[config.mk]
export PLATFORM = ihp-sg13g2
export DESIGN_NAME = multiplicador_top
export DESIGN_NICKNAME = d
export VERILOG_FILES = /design/src/rtl/multiplicador_defines.sv /design/src/rtl/multiplicador_ctrl.sv /design/src/rtl/multiplicador_top.sv /design/src/rtl/datapath_mult.sv
export SDC_FILE = /design/constraint.sdc
export NUM_CORES = 1
export LEC_CHECK = 0
export BUFFER_PORTS_ARGS = -buffer_cell sg13g2_buf_4
export CORE_AREA = 20 20 138 94
export CTS_BUF_LIST = sg13g2_buf_4
export DETAILED_ROUTE_END_ITERATION = 10
export DIE_AREA = 0 0 158 114
export GPL_TIMING_DRIVEN = 1
export PLACE_DENSITY = 0.67
export SLEW_MARGIN = 20
export SYNTH_ARGS = -nofsm -noshare
export SYNTH_HDL_FRONTEND = slang
export SYNTH_HIERARCHICAL = 1
export SYNTH_SLANG_ARGS = --single-unit
[constraint.sdc]
create_clock -name clk_i -period 1.25 [get_ports clk_i]
set_input_delay 0.125 -clock clk_i [delete_from_list [all_inputs] [get_ports clk_i]]
set_output_delay 0.125 -clock clk_i [all_outputs]
set_load 0.05 [all_outputs]
[src/rtl/multiplicador_defines.sv]
// Shared encoding for the shift-add multiplier controller and datapath.
// Both blocks import it so they always agree on the state codes.
package multiplicador_defines;

    localparam int MULT_N  = 4;
    localparam int MULT_PW = 8;

    typedef enum logic [2:0] {
        ST_IDLE = 3'd0,
        ST_BIT0 = 3'd1,
        ST_BIT1 = 3'd2,
        ST_BIT2 = 3'd3,
        ST_BIT3 = 3'd4,
        ST_END  = 3'd5
    } estado_mult_t;

endpackage

[src/rtl/multiplicador_ctrl.sv]
// Sequencer for the shift-add multiplier: idle, four bit steps, then end.
// It stays in end while the start request is held so the result can be read.
module multiplicador_ctrl
    import multiplicador_defines::*;
(
    input  logic         clk_i,
    input  logic         rst_i,
    input  logic         strt_cmpt_i,
    output estado_mult_t state_o
);

    estado_mult_t state_q;
    estado_mult_t state_d;

    always_ff @(posedge clk_i) begin
        if (!rst_i) begin
            state_q <= ST_IDLE;
        end else begin
            state_q <= state_d;
        end
    end

    always_comb begin
        state_d = state_q;
        case (state_q)
            ST_IDLE: if (strt_cmpt_i) state_d = ST_BIT0;
            ST_BIT0: state_d = ST_BIT1;
            ST_BIT1: state_d = ST_BIT2;
            ST_BIT2: state_d = ST_BIT3;
            ST_BIT3: state_d = ST_END;
            ST_END:  if (!strt_cmpt_i) state_d = ST_IDLE;
            default: state_d = ST_IDLE;
        endcase
    end

    always_comb begin
        state_o = state_q;
    end

endmodule

[src/rtl/multiplicador_top.sv]
// Multiplier integration: controller sequencing the shift-add datapath.
module multiplicador_top
    import multiplicador_defines::*;
(
    input  logic                clk_i,
    input  logic                rst_i,
    input  logic                strt_cmpt_i,
    input  logic [MULT_N-1:0]   a_i,
    input  logic [MULT_N-1:0]   b_i,
    output logic [MULT_PW-1:0]  product_o,
    output logic                done_o,
    output logic                busy_o
);

    estado_mult_t state;

    multiplicador_ctrl u_ctrl (
        .clk_i       (clk_i),
        .rst_i       (rst_i),
        .strt_cmpt_i (strt_cmpt_i),
        .state_o     (state)
    );

    datapath_mult #(
        .N  (MULT_N),
        .PW (MULT_PW)
    ) u_dp (
        .clk_i     (clk_i),
        .rst_i     (rst_i),
        .state_i   (state),
        .a_i       (a_i),
        .b_i       (b_i),
        .product_o (product_o),
        .done_o    (done_o),
        .busy_o    (busy_o)
    );

endmodule

[src/rtl/datapath_mult.sv]
// Shift-add datapath driven by the controller's state code: latches operands
// in idle, performs one conditional add-and-shift per bit state.
module datapath_mult
    import multiplicador_defines::*;
#(
    parameter int N  = MULT_N,
    parameter int PW = MULT_PW
) (
    input  logic          clk_i,
    input  logic          rst_i,
    input  estado_mult_t  state_i,
    input  logic [N-1:0]  a_i,
    input  logic [N-1:0]  b_i,
    output logic [PW-1:0] product_o,
    output logic          done_o,
    output logic          busy_o
);

    logic [PW-1:0] mcand_q, mcand_d;
    logic [N-1:0]  mplier_q, mplier_d;
    logic [PW-1:0] acc_q, acc_d;
    logic [PW-1:0] product_q, product_d;
    logic          done_q, done_d;
    logic [PW-1:0] sum;

    // The bit-3 sum is also the final product, so it is computed once here.
    assign sum = acc_q + (mplier_q[0] ? mcand_q : '0);

    always_comb begin
        mcand_d   = mcand_q;
        mplier_d  = mplier_q;
        acc_d     = acc_q;
        product_d = product_q;
        done_d    = done_q;
        case (state_i)
            ST_BIT0, ST_BIT1, ST_BIT2: begin
                acc_d    = sum;
                mcand_d  = mcand_q << 1;
                mplier_d = mplier_q >> 1;
            end
            ST_BIT3: begin
                acc_d     = sum;
                mcand_d   = mcand_q << 1;
                mplier_d  = mplier_q >> 1;
                product_d = sum;
                done_d    = 1'b1;
            end
            ST_END: begin
            end
            default: begin
                mcand_d  = {{(PW-N){1'b0}}, a_i};
                mplier_d = b_i;
                acc_d    = '0;
                done_d   = 1'b0;
            end
        endcase
    end

    always_ff @(posedge clk_i) begin
        if (!rst_i) begin
            mcand_q   <= '0;
            mplier_q  <= '0;
            acc_q     <= '0;
            product_q <= '0;
            done_q    <= 1'b0;
        end else begin
            mcand_q   <= mcand_d;
            mplier_q  <= mplier_d;
            acc_q     <= acc_d;
            product_q <= product_d;
            done_q    <= done_d;
        end
    end

    assign product_o = product_q;
    assign done_o    = done_q;
    assign busy_o    = state_i inside {ST_BIT0, ST_BIT1, ST_BIT2, ST_BIT3};

endmodule

==> results of run 1 <==
[power breakdown]
part	internal [mW]	total, mW	switching [mW]
combinational	0.168	0.405	0.236
clock	0.263	0.512	0.249
sequential	1.45	1.49	0.0384
total	1.89	2.41	0.524
[what timing repair did]
item / 4_1_cts / 5_1_grt
setup endpoints to repair: 10 / 19
gates resized for setup: 1 / 18
gates cloned: 0 / 0
pin swaps: 1 / 8
setup buffers: 1 / 5
[worst reg2reg max path, stage by stage, from the launching register on]
cell and delay [ns]:
dfrbpq_2 0.22, nand2_1 0.07, a221oi_1 0.14, buf_2 0.14, a22oi_1 0.11, o21ai_1 0.20, or3_1 0.14, nand3_1 0.06
[state kept, by name, indices dropped and copies added, names as in the netlist]
name,flops
u_dp/mplier_q,4
u_dp/acc_q,8
u_dp/mcand_q,8
u_dp/product_o,8
u_ctrl/state_o,3
u_dp/done_o,1
[cell families (layout without fill, tap and decap cells)]
kind of cell	Yosys count	after routing
other cells	2	32
mux	4	4
buf+inv	28	82
xor+xnor	20	20
flops	32	32
simple gates	112	112
compound gates	54	54
[area by class of cell]
type                            count  area (µm²)
Sequential cell                    32        1580
Clock buffer                        9         131
Tie cell                           32         232
Fill cell                         451        3410
Multi-Input combinational cell    190        1960
Inverter                           10        54.4
Timing Repair Buffer               63         633
[layout by cell type (no fill, tap or decap)]
master | netlist | layout
o21ai_1 | 17 | 17
nand4_1 | 5 | 5
inv_1 | 10 | 10
buf_4 | 2 | 29
xnor2_1 | 10 | 10
buf_8 | 1 | 1
dfrbpq_2 | 0 | 7
mux2_1 | 4 | 4
tiehi | 2 | 32
nor4_1 | 2 | 2
nand3_1 | 17 | 17
a21oi_1 | 9 | 7
nand2_1 | 21 | 19
a22oi_1 | 16 | 16
buf_2 | 3 | 8
nor3_2 | 0 | 1
a221oi_1 | 8 | 8
nor2b_1 | 3 | 3
and4_1 | 1 | 1
nand2_2 | 1 | 3
or2_1 | 1 | 1
and2_1 | 12 | 11
nand3b_1 | 1 | 1
or2_2 | 1 | 1
xor2_1 | 10 | 10
nor2_2 | 1 | 3
nor2_1 | 23 | 21
nor3_1 | 14 | 13
a21oi_2 | 0 | 2
and3_1 | 1 | 1
dfrbpq_1 | 32 | 25
a21o_1 | 4 | 4
or3_1 | 2 | 2
or4_1 | 3 | 3
buf_1 | 11 | 34
nand2b_1 | 3 | 3
and2_2 | 0 | 1
[path summary, 6_finish.rpt]
kind / startpoint / to / depth (start not counted) / slack (ns)
min reg2reg: u_dp/product_o[6] / u_dp/product_o[6] / 2 / 0.29
max: u_dp/mcand_q[1] / u_dp/product_o[5] / 7 / 0.05
min: rst_i / u_dp/acc_q[1] / 2 / 0.09
max reg2reg: u_dp/mcand_q[1] / u_dp/product_o[5] / 7 / 0.05
[routing by layer]
| metal | GRT usage | routed length [µm] | part of all wire | up-vias |
|---|---|---|---|---|
| Metal4 | 0.000262 | 94 | 0.013 | 0 |
| Metal1 | - | - | - | 1055 |
| Metal2 | 0.136 | 3500 | 0.48 | 887 |
| Metal3 | 0.109 | 3750 | 0.51 | 26 |
| Metal5 | 0 | 0 | 0 | - |
==> summary.txt, run 1 <==
Critical path
  – Crit Path Max Fanout: 5
  – CP cell instances: nand2_1 -> a221oi_1 -> buf_2 -> a22oi_1 -> o21ai_1 -> or3_1 -> nand3_1
  – Largest stage delay, worst path: 0.22 ns
  – CP endpoint kind: flop
  – CP Buf/Inv Count: 1
  – CP delay by family, top: compound AO/OA/AOI/OAI gates
  – WP data arrival: 1.30 ns
  – Setup crit start kind: flop
  – Worst EP required: 1.35 ns
  – Crit-path slowest cell: dfrbpq_2
  – Critical Setup Path Class: flop to flop

Timing
  – RSZ-0062 raised after global routing: yes
  – Final hold vios: 0
  – Final setup TNS: 0 ns
  – Clock Skew: 0.00692 ns
  – Hold WS: 0.0896 ns
  – # setup viols final: 0
  – Crit path time final: 1.20 ns
  – Max-fanout violation count: 0
  – Max_slew headroom: 0.911
  – PnR worst setup slack: 0.0519 ns
  – Worst-Margin Slew: 0.223 ns
  – Final Max Slew Viols: 0
  – Fmax: 0.835 GHz
  – Final Cycle Share: 0.958

Power
  – Max rail drop VDD: 5.20 mV
  – Power Total: 2.41 mW
  – Lkg Pwr: 234 nW
  – Pwr Density: 524 nW/µm²

Final layout
  – Ratio of cells with drive above 1 in the final layout: 0.167
  – Ant. Diodes: 0
  – Nets: 349
  – Area Growth Syn to Fin: 22.8%
  – Post-route cell area: 4600 µm²
  – Core Util, Final: 0.574
  – Non-Filler Instances: 336

Synth
  – Post-synthesis instance total: 252
  – Synthesis-stage register bit count: 32
  – Sequential area share after synthesis: 0.419
  – Ys Warns: 5
  – Primary FF master, synth: dfrbpq_1
  – Most common cell in the synthesized netlist: dfrbpq_1
  – Area share of and/or/nand/nor cells after synthesis: 0.265
  – Xor and xnor fraction of the mapped netlist area: 0.0776
  – Main combinational cell family by area after synthesis: simple AND/OR/NAND/NOR gates
  – Post-synth cell types: 34
  – Post-synth top area cell: dfrbpq_1
  – Post-synthesis compound-gate area fraction: 0.154
  – Synth area leaders: dfrbpq_1 42%, a22oi_1 4.6%, nor2_1 4.5%
  – Mean post-synth cell area: 14.8 µm²
  – Post-synth top area share: 0.419
  – Post-synthesis mux area share: 0.0194
  – Commonest cells post-synth: 32 x dfrbpq_1, 23 x nor2_1, 21 x nand2_1, 17 x nand3_1, 17 x o21ai_1
  – Area of the mapped netlist: 3740 µm²

Global route
  – Initial antenna violation count: 0
  – Number of global-route vias before repair: 2062
  – GRT Total Usage: 0.0607
  – Pin count of the biggest net entering global routing: 9
  – Global-route wire length before repair: 12200 µm
  – Total gr overflow: 0

Placement
  – Placement-stage cell area: 4350 µm²
  – Buffers added on ports: 20
  – Cells after DPL: 321
  – GPL Wtd Cong: 0.478
  – Post-DP HPWL: 5740 µm
  – Dpl ws: -0.0811 ns

Routing
  – DR vias/cell: 5.86
  – Initial DRC count: 67
  – Drt total wl: 7350 µm
  – Wire length per cell: 21.9 µm
  – Routed Antenna Nets: 0
  – Length of the first detailed-routing pass in iterations: 5
  – Vias: 1968
  – Drt drc: 0

Run status
  – Status: completed

Flow run
  – Max_cap viols: 0

CTS
  – CTS root buf: buf_4
  – CTS Buf Count: 9
  – Clock sinks: 32
  – Clock Path Buffers: 2
  – Worst-path clk slew: 0.04 ns
  – Clock Latency Late Sink: 0.22 ns
  – H-tree level count: 3
  – CTS Hold Buffers Added: 0
  – CTS tree: built

Die
  – I/O pin count: 21
  – DIE HEIGHT: 114 µm
  – Die X: 158 µm
  – Core area: 8000 µm²
  – Initial Utilization: 0.468
  – Tap cells: 0
  – Floorplan row count: 18
  – Die ar.: 18000 µm²

Min path
  – Hold WC Path Type: primary input to flop
Power figures use the tool's default switching activity.
==> run 2: changes to the inputs <==
--- a/config.mk
+++ b/config.mk
@@ -6,12 +6,15 @@
 export NUM_CORES = 1
 export LEC_CHECK = 0
 export BUFFER_PORTS_ARGS = -buffer_cell sg13g2_buf_4
-export CORE_AREA = 20 20 138 94
+export CAP_MARGIN = 10
+export CELL_PAD_IN_SITES_DETAIL_PLACEMENT = 0
+export CELL_PAD_IN_SITES_GLOBAL_PLACEMENT = 2
+export CORE_AREA = 20 20 153 103
 export CTS_BUF_LIST = sg13g2_buf_4
 export DETAILED_ROUTE_END_ITERATION = 10
-export DIE_AREA = 0 0 158 114
+export DIE_AREA = 0 0 173 123
 export GPL_TIMING_DRIVEN = 1
-export PLACE_DENSITY = 0.67
+export PLACE_DENSITY_LB_ADDON = 0.1
 export SLEW_MARGIN = 20
 export SYNTH_ARGS = -nofsm -noshare
 export SYNTH_HDL_FRONTEND = slang
==> run 2 against run 1 <==
Power is 0.43% higher; non-clock buffer count stayed put; worst hold slack better by 0.012 ns; final area is 0.36% lower; global-route usage is 0.65 points lower; die area is 18% higher; register-to-register slack hardly changed; sequential share of layout area hardly changed; clock power is 3% higher; clock-buffer cell count stayed put; critical path type unchanged; critical endpoint is now u_dp/product_o[7]; largest cell class unchanged; largest power group unchanged.
==> summary.txt, run 2 (same netlist as run 1, synthesis figures left out) <==
Die
  – Floorplan row count: 21
  – Core area: 10500 µm²
  – Initial Utilization: 0.356
  – I/O pin count: 21
  – Tap cells: 0
  – Die ar.: 21300 µm²
  – DIE HEIGHT: 123 µm
  – Die X: 173 µm

Critical path
  – FF-to-FF setup slack: 0.04 ns
  – Setup crit start kind: flop
  – Crit Path Max Fanout: 6
  – RR Startpoint: u_dp/acc_q[1]
  – Critical Setup Path Class: flop to flop
  – CP endpoint kind: flop
  – Worst EP required: 1.35 ns
  – Reg2reg path depth: 7
  – WP data arrival: 1.31 ns
  – Critical R2R Capture: u_dp/product_o[7]

Run status
  – Status: completed

Timing
  – Final hold vios: 0
  – Final Max Slew Viols: 0
  – Crit path time final: 1.21 ns
  – Max-fanout violation count: 0
  – Worst-Margin Slew: 0.255 ns
  – Max_slew headroom: 0.898
  – Fmax: 0.829 GHz
  – Clock Skew: 0.00480 ns
  – RSZ-0062 raised after global routing: yes
  – Final Cycle Share: 0.965
  – # setup viols final: 0

Routing
  – Routed Antenna Nets: 0
  – Drt total wl: 8080 µm
  – DR vias/cell: 5.76
  – Initial DRC count: 49
  – WL Metal3: 4060 µm
  – Vias: 1935
  – Length of the first detailed-routing pass in iterations: 4
  – Metal4 Routed Length: 55 µm
  – Wire length per cell: 24.1 µm
  – Drt drc: 0
  – Routed length on Metal2: 3960 µm

Global route
  – Total gr overflow: 0
  – Pin count of the biggest net entering global routing: 9
  – GRT Total Usage: 0.0541
  – Initial antenna violation count: 0
  – Number of global-route vias before repair: 2085
  – Global-route wire length before repair: 13000 µm

Final layout
  – Ant. Diodes: 0
  – Area Growth Syn to Fin: 22.4%
  – Fillers: 653
  – Commonest non-fill, non-tap cell in the layout: buf_1
  – Non-Filler Instances: 336
  – Nets: 349
  – Commonest cells after routing, fill and taps aside: 35 x buf_1, 32 x tiehi, 29 x buf_4
  – Ratio of cells with drive above 1 in the final layout: 0.152

CTS
  – Clock Latency Late Sink: 0.23 ns
  – Clock sinks: 32
  – CTS root buf: buf_4
  – CTS tree: built
  – H-tree level count: 3
  – Clock Path Buffers: 2
  – Worst-path clk slew: 0.04 ns
  – CTS Buf Count: 9

Min path
  – Hold WC Path Type: primary input to flop
  – Hold path cells: 3
  – Sink of the worst hold path: u_dp/mplier_q[3]
  – Hold Startpoint: b_i[3]

Placement
  – Cells after DPL: 324
  – Buffers added on ports: 20
  – Post-DP HPWL: 6400 µm
  – GPL Wtd Cong: 0.472

Power
  – Lkg Pwr: 390 nW
  – Max rail drop VDD: 3.71 mV
  – Pwr Density: 528 nW/µm²
  – Power Total: 2.42 mW

Flow run
  – Max_cap viols: 0
==> run 2: cell count changes in the layout (fill, tap and decap cells not counted) <==
cell | before | now
a21oi_1 | 7 | 9
a21oi_2 | 2 | 0
and2_1 | 11 | 12
and2_2 | 1 | 0
buf_1 | 34 | 35
buf_2 | 8 | 7
dfrbpq_1 | 25 | 27
dfrbpq_2 | 7 | 5
inv_1 | 10 | 9
inv_2 | 0 | 1
==> run 2: power breakdown <==
group / internal (mW) / switching (mW) / total, mW
Combinational: 0.161 / 0.248 / 0.409
Clock: 0.263 / 0.262 / 0.526
Sequential: 1.45 / 0.0325 / 1.48
Total: 1.88 / 0.543 / 2.42
==> run 2: cell type report <==
type	count	area [µm²]	area share
multi-input cells	190	1950	0.426
flip-flops and latches	32	1580	0.344
repair buffers	63	631	0.138
tie cells	32	232	0.0507
clock buffers	9	131	0.0285
inverters	10	56.2	0.0123
==> run 2: worst max-delay path by stage <==
stage | from | endpoint | slack [ns] | cells past startpoint
2_1_floorplan | u_dp/mcand_q[2] | u_dp/acc_q[7] | 0.005 | 7
3_3_place_gp | u_dp/mcand_q[2] | u_dp/product_o[5] | 0.07 | 7
3_5_place_dp | u_dp/mcand_q[2] | u_dp/product_o[5] | 0.05 | 7
4_1_cts | u_dp/mcand_q[2] | u_dp/product_o[5] | 0.03 | 7
5_1_grt | u_dp/mcand_q[2] | u_dp/product_o[5] | -0.06 | 7
6_report | u_dp/acc_q[1] | u_dp/product_o[7] | 0.04 | 7
==> run 2: worst max-delay path: stages, from the launching register on <==
cell,delay (ns)
dfrbpq_2,0.21
nor2_2,0.05
a221oi_1,0.15
buf_2,0.14
a21oi_1,0.12
or2_2,0.18
mux2_1,0.14
o21ai_1,0.08
==> run 2: metrics by stage <==
stage	area (µm²)	hold WS (ns)	worst slack [ns]	utilization	TNS, ns
6_report	4580	0.102	0.0434	0.435	0
5_1_grt	4580	0.0886	-0.0577	0.435	-0.245
4_1_cts	4520	0.0944	0.0326	0.430	0
3_5_place_dp	4380	0.286	0.0506	0.416	0
3_3_place_gp	4380	0.283	0.0714	0.416	0
2_1_floorplan	3960	0.228	0.00479	-	0
==> run 2: what timing repair did <==
action	CTS	global route
gates resized for setup	2	13
setup buffers	1	2
pin swaps	1	6
cloned	0	0
endpoints found under the setup margin	1	9
hold buffers	0	0
==> run 2: routing by layer <==
layer,part of all wire,GRT usage
Metal5,0,0
Metal4,0.0068,0
Metal3,0.50,0.0986
Metal2,0.49,0.120
==> run 3: changes to the inputs <==
--- a/config.mk
+++ b/config.mk
@@ -9,14 +9,13 @@
 export CAP_MARGIN = 10
 export CELL_PAD_IN_SITES_DETAIL_PLACEMENT = 0
 export CELL_PAD_IN_SITES_GLOBAL_PLACEMENT = 2
-export CORE_AREA = 20 20 153 103
+export CORE_AREA = 20 20 128 131
 export CTS_BUF_LIST = sg13g2_buf_4
 export DETAILED_ROUTE_END_ITERATION = 10
-export DIE_AREA = 0 0 173 123
+export DIE_AREA = 0 0 148 151
 export GPL_TIMING_DRIVEN = 1
 export PLACE_DENSITY_LB_ADDON = 0.1
 export SLEW_MARGIN = 20
 export SYNTH_ARGS = -nofsm -noshare
 export SYNTH_HDL_FRONTEND = slang
-export SYNTH_HIERARCHICAL = 1
 export SYNTH_SLANG_ARGS = --single-unit
==> constraint.sdc (replaced) <==
create_clock -name clk_i -period 1.25 [get_ports clk_i]
set_input_delay 0.25 -clock clk_i [delete_from_list [all_inputs] [get_ports clk_i]]
set_output_delay 0.25 -clock clk_i [all_outputs]
set_load 0.05 [all_outputs]
==> run 3 against run 2 <==
Worst hold slack gained 0.10 ns; final area grew 8.0%; die area grew 5.0%; clock power is essentially flat; maximum frequency shrank 0.97%; register-to-register slack is essentially flat; non-clock buffer count grew 17; synthesized area grew 8.1%; critical path type unchanged; largest power group unchanged.
==> summary.txt, run 3 <==
Die
  – Floorplan row count: 28
  – DIE HEIGHT: 151 µm
  – Die ar.: 22300 µm²
  – Initial Utilization: 0.356
  – Core area: 11400 µm²
  – Tap cells: 0
  – I/O pin count: 21
  – Die X: 148 µm

Synth
  – Post-synthesis mux area share: 0.0318
  – Ys Warns: 1
  – Mean post-synth cell area: 14.0 µm²
  – Post-synth cell types: 33
  – Post-synthesis compound-gate area fraction: 0.167
  – Primary FF master, synth: dfrbpq_1
  – Area share of and/or/nand/nor cells after synthesis: 0.309
  – Synth area leaders: dfrbpq_1 39%, nor2_1 7.0%, a22oi_1 4.8%
  – Post-synth top area cell: dfrbpq_1
  – Most common cell in the synthesized netlist: nor2_1
  – Area of the mapped netlist: 4050 µm²
  – Post-synth top area share: 0.388
  – Sequential area share after synthesis: 0.388
  – Synthesis-stage register bit count: 32
  – Post-synthesis instance total: 288
  – Main combinational cell family by area after synthesis: simple AND/OR/NAND/NOR gates
  – Xor and xnor fraction of the mapped netlist area: 0.0251
  – Commonest cells post-synth: 39 x nor2_1, 32 x dfrbpq_1, 24 x nand2_1, 18 x a22oi_1, 18 x nand3_1

Critical path
  – Worst EP required: 1.35 ns
  – Setup crit start kind: flop
  – Crit. Startpoint: u_dp.mcand_q[2]
  – Reg2reg path depth: 8
  – Worst path depth: 8
  – Largest stage delay, worst path: 0.20 ns
  – Crit path capture: u_dp.acc_q[5]
  – CP most frequent cell: nand3_1
  – CP Buf/Inv Count: 2
  – Crit-path slowest cell: dfrbpq_2
  – CP delay by family, top: compound AO/OA/AOI/OAI gates
  – Critical R2R Capture: u_dp.acc_q[5]
  – WP data arrival: 1.32 ns
  – FF-to-FF setup slack: 0.03 ns
  – RR Startpoint: u_dp.mcand_q[2]
  – Crit Path Max Fanout: 7
  – CP endpoint kind: flop
  – Critical Setup Path Class: flop to flop
  – CP cell instances: a22oi_1 -> a221oi_1 -> buf_2 -> buf_8 -> o21ai_1 -> nand3_1 -> mux2_1 -> nand3_1

Routing
  – Initial DRC count: 122
  – DR vias/cell: 5.79
  – Vias: 2247
  – Metal4 Routed Length: 232 µm
  – Drt total wl: 8650 µm
  – Wire length per cell: 22.3 µm
  – Routed Antenna Nets: 0
  – Length of the first detailed-routing pass in iterations: 4
  – Routed length on Metal2: 4550 µm
  – WL Metal3: 3870 µm
  – Drt drc: 0

Final layout
  – Ant. Diodes: 0
  – Core Util, Final: 0.435
  – Nets: 401
  – Area Growth Syn to Fin: 22.3%
  – Commonest cells after routing, fill and taps aside: 51 x buf_1, 38 x nor2_1, 32 x tiehi
  – Non-Filler Instances: 388
  – Post-route cell area: 4950 µm²
  – Ratio of cells with drive above 1 in the final layout: 0.134
  – Fillers: 765
  – Commonest non-fill, non-tap cell in the layout: buf_1

Placement
  – GPL Wtd Cong: 0.487
  – Buffers added on ports: 20
  – Post-DP HPWL: 6650 µm
  – Cells after DPL: 375
  – Dpl ws: -0.00198 ns
  – Placement-stage cell area: 4750 µm²

Timing
  – Max_slew headroom: 0.912
  – Final hold vios: 0
  – Worst-Margin Slew: 0.220 ns
  – Final Cycle Share: 0.975
  – # setup viols final: 0
  – Final setup TNS: 0 ns
  – RSZ-0062 raised after global routing: yes
  – Max-fanout violation count: 0
  – Fmax: 0.821 GHz
  – Hold WS: 0.201 ns
  – PnR worst setup slack: 0.0317 ns
  – Final Max Slew Viols: 0
  – Clock Skew: 0.00683 ns
  – Crit path time final: 1.22 ns

Power
  – Clock network fraction of total power: 0.215
  – Sw frac: 0.222
  – Pint: 1.91 mW
  – Net Switching: 0.545 mW
  – Combinational Power Share: 0.181
  – Power Total: 2.45 mW
  – Pwr Density: 495 nW/µm²
  – Seq pwr share: 0.604
  – Max rail drop VDD: 5.23 mV
  – Lkg Pwr: 414 nW

CTS
  – CTS tree: built
  – H-tree level count: 3
  – CTS root buf: buf_4
  – CTS Hold Buffers Added: 0
  – CTS Buf Count: 9
  – Clock Latency Late Sink: 0.22 ns
  – Clock sinks: 32
  – Clock Path Buffers: 2
  – Worst-path clk slew: 0.04 ns

Run status
  – Status: completed

Global route
  – GRT Total Usage: 0.0548
  – Total gr overflow: 0
  – Number of global-route vias before repair: 2231
  – Pin count of the biggest net entering global routing: 9
  – Global-route wire length before repair: 13600 µm
  – Initial antenna violation count: 0

Min path
  – Hold WC Path Type: primary input to flop

Flow run
  – Max_cap viols: 0
## run 3: how the worst min path moves through the flow
stage | depth (start not counted) | endpoint | start | slack [ns]
2_1_floorplan | 2 | u_dp.mcand_q[7] | u_dp.mcand_q[7] | 0.31
3_3_place_gp | 2 | u_dp.product_o[3] | u_dp.product_o[3] | 0.31
3_5_place_dp | 2 | u_dp.product_o[0] | u_dp.product_o[0] | 0.31
4_1_cts | 2 | u_dp.mplier_q[0] | rst_i | 0.20
5_1_grt | 2 | u_dp.mplier_q[0] | rst_i | 0.19
6_report | 2 | u_dp.mplier_q[0] | rst_i | 0.20
## run 3: layout make-up
type                            count  area [µm²]  area share
Inverter                           13        72.6      0.0147
Tie cell                           32         232      0.0469
Clock buffer                        9         131      0.0264
Timing Repair Buffer               80         771       0.156
Multi-Input combinational cell    222        2160       0.437
Sequential cell                    32        1580       0.319
## run 3: cells by family after synthesis
group | count (synthesis)
buffers and inverters | 33
AND/OR/NAND/NOR | 145
flip-flops | 32
AO/OA/AOI/OAI | 63
other | 1
multiplexers | 7
XOR/XNOR | 7
## run 3: worst reg2reg max path, stage delays in order (launching register included)
cell and delay, ns:
dfrbpq_2 0.20, a22oi_1 0.08, a221oi_1 0.08, buf_2 0.13
buf_8 0.09, o21ai_1 0.13, nand3_1 0.17, mux2_1 0.17
nand3_1 0.05
## run 3: power by group through the flow
| stage | clock network (mW) | logic (mW) | registers [mW] |
|---|---|---|---|
| 2_1_floorplan | 0 | 0.287 | 1.50 |
| 3_3_place_gp | 0 | 0.436 | 1.49 |
| 3_5_place_dp | 0 | 0.435 | 1.49 |
| 4_1_cts | 0.546 | 0.442 | 1.48 |
| 5_1_grt | 0.594 | 0.489 | 1.48 |
| 6_report | 0.527 | 0.444 | 1.48 |
## run 3: routing by layer
| layer | vias up | part of all wire | global-route usage |
|---|---|---|---|
| Metal1 | 1211 | - | - |
| Metal2 | 1001 | 0.53 | 0.138 |
| Metal3 | 35 | 0.45 | 0.0876 |
| Metal4 | 0 | 0.027 | 0 |
| Metal5 | - | 0 | 0 |
## run 3: timing repair
action                                  in CTS  in global routing
setup buffers                                3                  1
pin swaps                                    2                 14
endpoints found under the setup margin       2                 11
resized for setup                            2                  8
